**config.mk**
```make
export PLATFORM = ihp-sg13g2
export DESIGN_NAME = uart_tx_fifo
export DESIGN_NICKNAME = d
export VERILOG_FILES = /design/src/rtl/uart_tx_fifo.sv
export SDC_FILE = /design/constraint.sdc
export NUM_CORES = 1
export LEC_CHECK = 0
export BUFFER_PORTS_ARGS = -buffer_cell sg13g2_buf_2
export CAP_MARGIN = 0
export CORE_MARGIN = 22
export CORE_UTILIZATION = 37
export DETAILED_ROUTE_END_ITERATION = 6
export PLACE_DENSITY = 0.53
export SLEW_MARGIN = 20
export SYNTH_ARGS = -nofsm -noshare
export SYNTH_HDL_FRONTEND = slang
export SYNTH_SLANG_ARGS = --single-unit
export TNS_END_PERCENT = 5
```
**constraint.sdc**
```tcl
create_clock -name clk -period 1.5 [get_ports clk]
set_input_delay 0.375 -clock clk [delete_from_list [all_inputs] [get_ports clk]]
set_output_delay 0.375 -clock clk [all_outputs]
set_load 0.02 [all_outputs]
```
**src/rtl/uart_tx_fifo.sv**
```systemverilog
// uart_tx_fifo
// UART transmitter fed by an 8-bit input FIFO. Bytes are accepted with a
// valid/ready handshake and sent LSB first as back-to-back frames (8N1, or
// 8E1 when UART_TX_PARITY_EN is defined) with no idle gap between frames.
//
// Configuration macro: UART_TX_PARITY_EN  (adds an even parity bit, 8E1)
//
// Parameters:
//   CLK_FREQ   input clock frequency in Hz
//   BAUD       line rate in bit/s; bit period DIV = round(CLK_FREQ/BAUD), DIV >= 2
//   FIFO_DEPTH FIFO entries, power of two, >= 2
//
// Ports:
//   clk        system clock
//   rstn       asynchronous active-low reset
//   data       byte to transmit
//   valid      data is valid this cycle
//   ready      FIFO can accept a byte (combinational, !full)
//   tx         registered serial line, idle high
//   busy       registered; FIFO non-empty or frame in progress
//   fifo_count current FIFO occupancy
//   overflow   sticky; set by valid while not ready, cleared only by reset
module uart_tx_fifo #(
  parameter int CLK_FREQ   = 100000000,
  parameter int BAUD       = 115200,
  parameter int FIFO_DEPTH = 16
) (
  input  logic                          clk,
  input  logic                          rstn,
  input  logic [7:0]                    data,
  input  logic                          valid,
  output logic                          ready,
  output logic                          tx,
  output logic                          busy,
  output logic [$clog2(FIFO_DEPTH):0]   fifo_count,
  output logic                          overflow
);

  localparam int DIV   = (CLK_FREQ + BAUD / 2) / BAUD;
  localparam int AW    = $clog2(FIFO_DEPTH);
  localparam int CW    = AW + 1;
  localparam int CNT_W = $clog2(DIV);
  localparam logic [CNT_W-1:0] CNT_MAX = CNT_W'(DIV - 1);

  typedef enum logic [2:0] {
    S_IDLE,
    S_START,
    S_DATA,
`ifdef UART_TX_PARITY_EN
    S_PARITY,
`endif
    S_STOP
  } state_t;

  state_t           state_q, state_d;
  logic [CNT_W-1:0] cnt_q, cnt_d;
  logic [2:0]       bit_q, bit_d;
  logic [7:0]       shift_q, shift_d;
  logic             tx_q, tx_d;
  logic             busy_q, busy_d;
  logic [CW-1:0]    wptr_q, wptr_d;
  logic [CW-1:0]    rptr_q, rptr_d;
  logic             overflow_q, overflow_d;
`ifdef UART_TX_PARITY_EN
  logic             parity_q, parity_d;
`endif
  logic [7:0]       mem_q [FIFO_DEPTH];

  logic             full, empty, push, pop;
  logic [CW-1:0]    count_d;
  logic [7:0]       head;
  logic             cnt_end;

  // Pointers carry an extra MSB so full and empty differ when the indices match.
  assign fifo_count = wptr_q - rptr_q;
  assign full       = (fifo_count == CW'(FIFO_DEPTH));
  assign empty      = (wptr_q == rptr_q);
  assign ready      = ~full;
  assign push       = valid & ~full;
  assign head       = mem_q[rptr_q[AW-1:0]];
  assign cnt_end    = (cnt_q == CNT_MAX);

  assign wptr_d     = wptr_q + CW'(push);
  assign rptr_d     = rptr_q + CW'(pop);
  assign count_d    = wptr_d - rptr_d;
  assign overflow_d = overflow_q | (valid & full);
  assign busy_d     = (state_d != S_IDLE) | (count_d != '0);

  always_comb begin
    state_d  = state_q;
    cnt_d    = cnt_q;
    bit_d    = bit_q;
    shift_d  = shift_q;
    tx_d     = tx_q;
    pop      = 1'b0;
`ifdef UART_TX_PARITY_EN
    parity_d = parity_q;
`endif
    case (state_q)
      S_IDLE: begin
        tx_d  = 1'b1;
        cnt_d = '0;
        if (!empty) begin
          // Start bit is driven on the same edge as the pop.
          pop      = 1'b1;
          shift_d  = head;
`ifdef UART_TX_PARITY_EN
          parity_d = ^head;
`endif
          state_d  = S_START;
          tx_d     = 1'b0;
        end
      end
      S_START: begin
        if (cnt_end) begin
          cnt_d   = '0;
          bit_d   = '0;
          state_d = S_DATA;
          tx_d    = shift_q[0];
        end else begin
          cnt_d = cnt_q + CNT_W'(1);
        end
      end
      S_DATA: begin
        if (cnt_end) begin
          cnt_d = '0;
          if (bit_q == 3'd7) begin
`ifdef UART_TX_PARITY_EN
            state_d = S_PARITY;
            tx_d    = parity_q;
`else
            state_d = S_STOP;
            tx_d    = 1'b1;
`endif
          end else begin
            bit_d   = bit_q + 3'd1;
            shift_d = {1'b0, shift_q[7:1]};
            tx_d    = shift_q[1];
          end
        end else begin
          cnt_d = cnt_q + CNT_W'(1);
        end
      end
`ifdef UART_TX_PARITY_EN
      S_PARITY: begin
        if (cnt_end) begin
          cnt_d   = '0;
          state_d = S_STOP;
          tx_d    = 1'b1;
        end else begin
          cnt_d = cnt_q + CNT_W'(1);
        end
      end
`endif
      S_STOP: begin
        if (cnt_end) begin
          cnt_d = '0;
          if (!empty) begin
            // Back-to-back frame: next start bit follows the stop bit directly.
            pop      = 1'b1;
            shift_d  = head;
`ifdef UART_TX_PARITY_EN
            parity_d = ^head;
`endif
            state_d  = S_START;
            tx_d     = 1'b0;
          end else begin
            state_d = S_IDLE;
            tx_d    = 1'b1;
          end
        end else begin
          cnt_d = cnt_q + CNT_W'(1);
        end
      end
      default: begin
        state_d = S_IDLE;
        cnt_d   = '0;
        tx_d    = 1'b1;
      end
    endcase
  end

  always_ff @(posedge clk or negedge rstn) begin
    if (!rstn) begin
      state_q    <= S_IDLE;
      cnt_q      <= '0;
      bit_q      <= '0;
      tx_q       <= 1'b1;
      busy_q     <= 1'b0;
      wptr_q     <= '0;
      rptr_q     <= '0;
      overflow_q <= 1'b0;
    end else begin
      state_q    <= state_d;
      cnt_q      <= cnt_d;
      bit_q      <= bit_d;
      tx_q       <= tx_d;
      busy_q     <= busy_d;
      wptr_q     <= wptr_d;
      rptr_q     <= rptr_d;
      overflow_q <= overflow_d;
    end
  end

  // Data storage carries no reset; the pointers define what is valid.
  always_ff @(posedge clk) begin
    shift_q <= shift_d;
`ifdef UART_TX_PARITY_EN
    parity_q <= parity_d;
`endif
    if (push) begin
      mem_q[wptr_q[AW-1:0]] <= data;
    end
  end

  assign tx       = tx_q;
  assign busy     = busy_q;
  assign overflow = overflow_q;

endmodule

```
==> results.py, run 1 <==
metrics = {
    "status": {
        "status": "finished, violations left",
        "violations": "fanout limit, setup timing",
    },
    "floorplan": {
        "rows": 52,
        "ios": 20,
        "start_util_pct": 37.34,
        "core_area_um2": 38870,
        "die_area_um2": 58590,
        "die_w_um": 242.1,
        "taps": 0,
        "dieHeight_um": 242.1,
    },
    "timing": {
        "holdWs_ns": 0.2164,
        "setup_tns_ns": -0.6024,
        "fin_crit_ns": 1.644,
        "fmax_mhz": 608.4,
        "slew_headroom_pct": 87.80,
        "grt_setup_unrepaired": "true",
        "fin_ws_ns": -0.1437,
        "hold_viol": 0,
        "clock_skew_ns": 0.004311,
        "drv_slew": 0,
        "drv_fanout": 1,
        "worst_pin_slew_ns": 0.3060,
        "post-route-period-util_pct": 109.6,
        "setup_violations": 17,
    },
    "synth": {
        "synth_cell_types": 35,
        "synth_area_leaders": "dfrbpq_1, mux2_1, mux4_1",
        "synth-main-ff-cell": "dfrbpq_1",
        "yosysMostFrequentCell": "dfrbpq_1",
        "syn-cell-area_um2": 14510,
        "ys_seq_area_share_pct": 55.36,
        "syn_avg_cell_area_um2": 24.31,
        "synth_seq_cells": 164,
        "synth_common_cells": "dfrbpq_1, mux2_1, mux4_1",
        "yosys_warnings": 1,
        "yosysTopAreaCell": "dfrbpq_1",
        "synthCells": 597,
        "synth_top_area_share_pct": 55.36,
    },
    "drt": {
        "wirelength_um": 24970,
        "drt_iter0_markers": 247,
        "dr_wl_metal4_um": 285,
        "viasPerCell": 5.892,
        "routed.top_layer": "Metal5",
        "metal2_length_um": 13240,
        "num_vias": 5008,
        "ant_nets": 0,
        "route.metal3.wl_um": 11440,
        "drt-wirelength-per-cell_um": 29.37,
        "drcViolationCount": 0,
        "drtPass1Iterations": 4,
    },
    "worst_setup_path": {
        "rr_worst_depth": 11,
        "end_kind": "output pin",
        "r2r-end": "mem_q[10][5]",
        "cpPeakStageDelay_ns": 0.19,
        "reg2reg_slack_ns": -0.03,
        "critPathSlowestCell": "dfrbpq_2",
        "path_max_fanout": 4,
        "critPathKind": "flop to output pin",
        "r2r_start": "wptr_q[0]",
        "cp.required_ns": 1.12,
        "start_kind": "flop",
        "crit_arrival_ns": 1.27,
        "worstPathCellList": "nand2b_1 -> a21oi_2 -> buf_2 -> nor2_2 -> a21oi_2 -> o21ai_1 -> xnor2_1 -> buf_2",
    },
    "power": {
        "swShare_pct": 18.97,
        "power.total_mw": 16.36,
        "leakagePower_nw": 1447,
        "combPwrFrac_pct": 17.6,
        "seq_power_share_pct": 54.1,
        "ir_drop_mv": 17.28,
        "switchingPower_mw": 3.102,
        "power-per-cell-area_nw_per_um2": 920.0,
        "clockPowerShare_pct": 28.3,
        "internal_power_mw": 13.25,
    },
    "cts": {
        "clkSinkCount": 164,
        "cts_tree": "done",
        "htreeDepth": 5,
        "cts_buffers": 49,
        "cts_hold_buf": 0,
        "clk_path_buf_depth": 3,
        "root_buffer": "buf_8",
        "clk_pin_slew_ns": 0.02,
        "clkLatencyLatePin_ns": 0.37,
    },
    "hold_path": {
        "min-delay-start": "valid",
        "hold_path_depth": 2,
        "hp-class": "input port to flop",
        "hold_path_end": "overflow",
    },
    "global_route": {
        "grt_start_max_net_pins": 17,
        "grt.overflow.total": 0,
        "grt_usage_pct": 5.902,
        "first_global_vias": 5531,
        "grt_pass1_wl_um": 39360,
        "antenna_found_initial": 0,
    },
    "cells_and_area": {
        "n_fill_cell": 2194,
        "layoutNonFillerInstCount": 850,
        "n_antenna_cell": 0,
        "area_growth_pct": 22.50,
        "drive_gt1_share_pct": 15.65,
        "final_nets": 859,
        "post-route-util_pct": 45.74,
    },
    "place": {
        "place_hpwl_um": 18360,
        "port_buffers": 19,
        "dpl.cell_count": 782,
        "gp_congestion": 0.4644,
    },
    "run": {
        "cap_violations": 0,
    },
}
worst max path at each step:
stage / startpoint / cells past startpoint / to
after floorplan: cnt_q[6] / 8 / shift_q[1]
after detailed placement: valid / 6 / mem_q[6][4]
after CTS: wptr_q[0] / 8 / fifo_count[4]
after global routing: wptr_q[1] / 8 / fifo_count[4]
final: wptr_q[0] / 8 / fifo_count[4]
after global placement: valid / 6 / mem_q[2][4]
worst max-delay path, delay by kind of cell, from the launching register on:
family	cells	cell delay (ns)
buffers and inverters	2	0.21
AND/OR/NAND/NOR	2	0.16
AO/OA/AOI/OAI	3	0.23
flip-flops	1	0.19
XOR/XNOR	1	0.11
power by group through the flow:
stage / Clock (mW) / Sequential (mW) / Combinational, mW
after floorplan: 0 / 8.67 / 2.16
after global placement: 0 / 8.87 / 2.68
after detailed placement: 0 / 8.92 / 2.71
after CTS: 4.68 / 8.87 / 2.84
after global routing: 4.87 / 9.00 / 3.16
final: 4.63 / 8.86 / 2.87
layer usage:
metal,vias to the layer above,global-route usage (%)
Metal1,2657,-
Metal2,2306,14.26
Metal3,43,9.815
Metal4,2,0
Metal5,-,0
layout make-up:
class	instances	area, um2	share of cell area [%]
Clock inverter	4	21.77	0.1225
Multi-Input combinational cell	361	5826	32.77
Timing Repair Buffer	125	1330	7.480
Clock buffer	49	1504	8.460
Tie cell	136	987.0	5.552
Sequential cell	164	8045	45.25
Inverter	11	65.32	0.3674
registers in the layout (all words and copies together) (netlist names):
signal	cells
tx	1
rptr_q	5
wptr_q	5
shift_q	8
overflow	1
cnt_q	10
bit_q	3
state_q	2
mem_q	128
busy	1
what timing repair did:
action / in CTS / in global routing
resized for setup: 18 / 28
endpoints found under the setup margin: 44 / 76
pin swaps: 5 / 11
setup buffers: 12 / 9
cells in the final DEF (no fill, tap or decap), types with 14 or more instances in the layout:
master | Yosys | routed
tiehi | 1 | 136
xnor2_1 | 22 | 22
inv_1 | 11 | 14
mux2_1 | 143 | 143
buf_8 | 5 | 50
nand2_1 | 20 | 20
buf_1 | 25 | 69
nor2_1 | 26 | 24
buf_2 | 14 | 31
mux4_1 | 32 | 32
dfrbpq_1 | 164 | 158
buf_16 | 0 | 17
stage by stage:
step | worst slack (ns) | instance area [um2]
4_1_cts | -0.1907 | 17580
2_1_floorplan | 0.1444 | 15490
5_1_grt | -0.2660 | 17780
3_3_place_gp | -0.05561 | 15890
6_report | -0.1437 | 17780
3_5_place_dp | -0.05915 | 15890
kinds of logic after synthesis:
kind of cell           Yosys count  synth area share (%)
AND/OR/NAND/NOR                114                 7.238
other                            1               0.05001
multiplexers                   175                 26.28
XOR/XNOR                        30                 3.000
buffers and inverters           71                 4.951
AO/OA/AOI/OAI                   42                 3.125
flip-flops                     164                 55.36
Power figures use the tool's default switching activity.
==> run 2: changes to the inputs <==
- CORE_UTILIZATION: 37 -> 50
- PLACE_DENSITY: 0.53 -> 0.69
==> run 2 against run 1 <==
  * The flow still finishes with violations (fanout limit, setup timing)
  * Die area decreased by 22%
  * Register-to-register slack about the same
  * Clock power about the same
  * Worst setup slack improved by 0.022 ns
  * Sequential cell count unchanged
  * Utilization increased by 17 points
  * Non-clock buffer count decreased by 12
  * Sequential power about the same
  * Via count increased by 1.1%
  * Highest routed layer is now Metal4
==> results.py, run 2 (synthesis gave the netlist of run 1 again) <==
metrics = {
    "global_route": {
        "grt.overflow.total": 0,
        "grt_pass1_wl_um": 38080,
        "first_global_vias": 5498,
        "antenna_found_initial": 0,
        "grt_usage_pct": 7.338,
        "grt_start_max_net_pins": 17,
    },
    "worst_setup_path": {
        "critPathKind": "flop to output pin",
        "path_max_fanout": 4,
        "critPathLaunch": "wptr_q[0]",
        "end_kind": "output pin",
        "crit_arrival_ns": 1.25,
        "cp.required_ns": 1.12,
        "r2r_start": "wptr_q[0]",
        "start_kind": "flop",
    },
    "cts": {
        "clkSinkCount": 164,
        "clkLatencyLatePin_ns": 0.37,
        "cts_tree": "done",
        "htreeDepth": 5,
        "clk_path_buf_depth": 3,
        "clk_pin_slew_ns": 0.03,
        "root_buffer": "buf_8",
        "cts_buffers": 49,
        "cts_hold_buf": 0,
    },
    "timing": {
        "setup_violations": 69,
        "fmax_mhz": 616.5,
        "grt_setup_unrepaired": "true",
        "fin_crit_ns": 1.622,
        "fin_ws_ns": -0.1221,
        "clock_skew_ns": 0.004469,
        "drv_slew": 0,
        "hold_viol": 0,
        "slew_headroom_pct": 89.80,
        "worst_pin_slew_ns": 0.2556,
        "drv_fanout": 1,
        "post-route-period-util_pct": 108.1,
    },
    "floorplan": {
        "start_util_pct": 51.35,
        "die_area_um2": 45950,
        "ios": 20,
        "core_area_um2": 28260,
        "dieHeight_um": 214.4,
        "taps": 0,
        "die_w_um": 214.4,
        "rows": 44,
    },
    "drt": {
        "wirelength_um": 24440,
        "num_vias": 5061,
        "viasPerCell": 6.039,
        "drt-wirelength-per-cell_um": 29.17,
        "drtPass1Iterations": 6,
        "drt_iter0_markers": 222,
        "drcViolationCount": 0,
        "ant_nets": 0,
    },
    "place": {
        "gp_congestion": 0.4663,
        "dpl.cell_count": 775,
        "placedInstanceArea_um2": 15860,
        "preCtsSetupSlack_ns": 0.02810,
        "port_buffers": 19,
        "place_hpwl_um": 17750,
    },
    "run": {
        "cap_violations": 0,
    },
    "cells_and_area": {
        "largest_reg_flops": 128,
        "drive_gt1_share_pct": 15.04,
        "layoutNonFillerInstCount": 838,
        "design_area_um2": 17640,
        "n_fill_cell": 1340,
        "final_common_cell": "dfrbpq_1",
        "multi_input_area_um2": 5830,
        "post-route-util_pct": 62.43,
        "ff_latch_area_um2": 8041,
        "final_cell_mix": "dfrbpq_1, mux2_1, tiehi",
        "n_antenna_cell": 0,
        "area_growth_pct": 21.57,
        "final_nets": 847,
    },
    "power": {
        "power-per-cell-area_nw_per_um2": 929.1,
        "leakagePower_nw": 794.2,
        "ir_drop_mv": 11.72,
    },
    "hold_path": {
        "hp-class": "input port to flop",
        "min-delay-start": "valid",
    },
    "status": {
        "violations": "fanout limit, setup timing",
        "status": "finished, violations left",
    },
}
-- run 2: through the flow --
step	total power [mW]	hold WS [ns]	TNS, ns
floorplan	10.84	0.2834	0
global placement	11.54	0.2852	0
detailed placement	11.68	0.2851	0
CTS	16.37	0.1946	-0.4484
global route	17.01	0.1901	-12.50
finish	16.39	0.2124	-1.676
-- run 2: worst paths after layout --
kind / endpoint / slack, ns / depth (start not counted)
setup reg to reg: mem_q[8][7] / -0.04 / 11
hold / removal: overflow / 0.21 / 2
setup / recovery: ready / -0.12 / 7
hold reg to reg: overflow / 0.29 / 1
max in group asynchronous: bit_q[0] / 0.90 / 3
min in group asynchronous: busy / 0.22 / 1
-- run 2: worst max-delay path: stages, from the launching register on --
cell and delay (ns):
dfrbpq_2 0.19, nand2b_2 0.09, a21oi_2 0.08, buf_1 0.09, or3_1 0.16, a21oi_2 0.12, inv_4 0.06, buf_8 0.08
-- run 2: where the power goes --
group	switching, mW	internal [mW]	total [mW]
clock	1.43	3.17	4.60
combinational	1.12	1.79	2.91
sequential	0.604	8.28	8.88
-- run 2: layout make-up --
cell class,count,share of cell area [%]
sequential,164,45.58
multi-input combinational,361,33.04
clock buffer,49,8.525
timing repair buffer,113,6.767
tie,136,5.594
inverter,11,0.3702
clock inverter,4,0.1234
-- run 2: timing repair --
item	in CTS	in global routing
setup endpoints to repair	4	77
endpoints found under the hold margin	0	0
pin swaps	3	12
setup buffers	7	4
gates resized for setup	11	21
-- run 2: metal layers --
layer   global-route usage, %  part of all wire, %  routed length, um  vias to the layer above
Metal2                  18.94                   56              13590                     2357
Metal4                      0                  1.4                330                        0
Metal1                      -                    -                  -                     2643
Metal3                  11.29                   43              10520                       61
Metal5                      0                    0                  0                        -
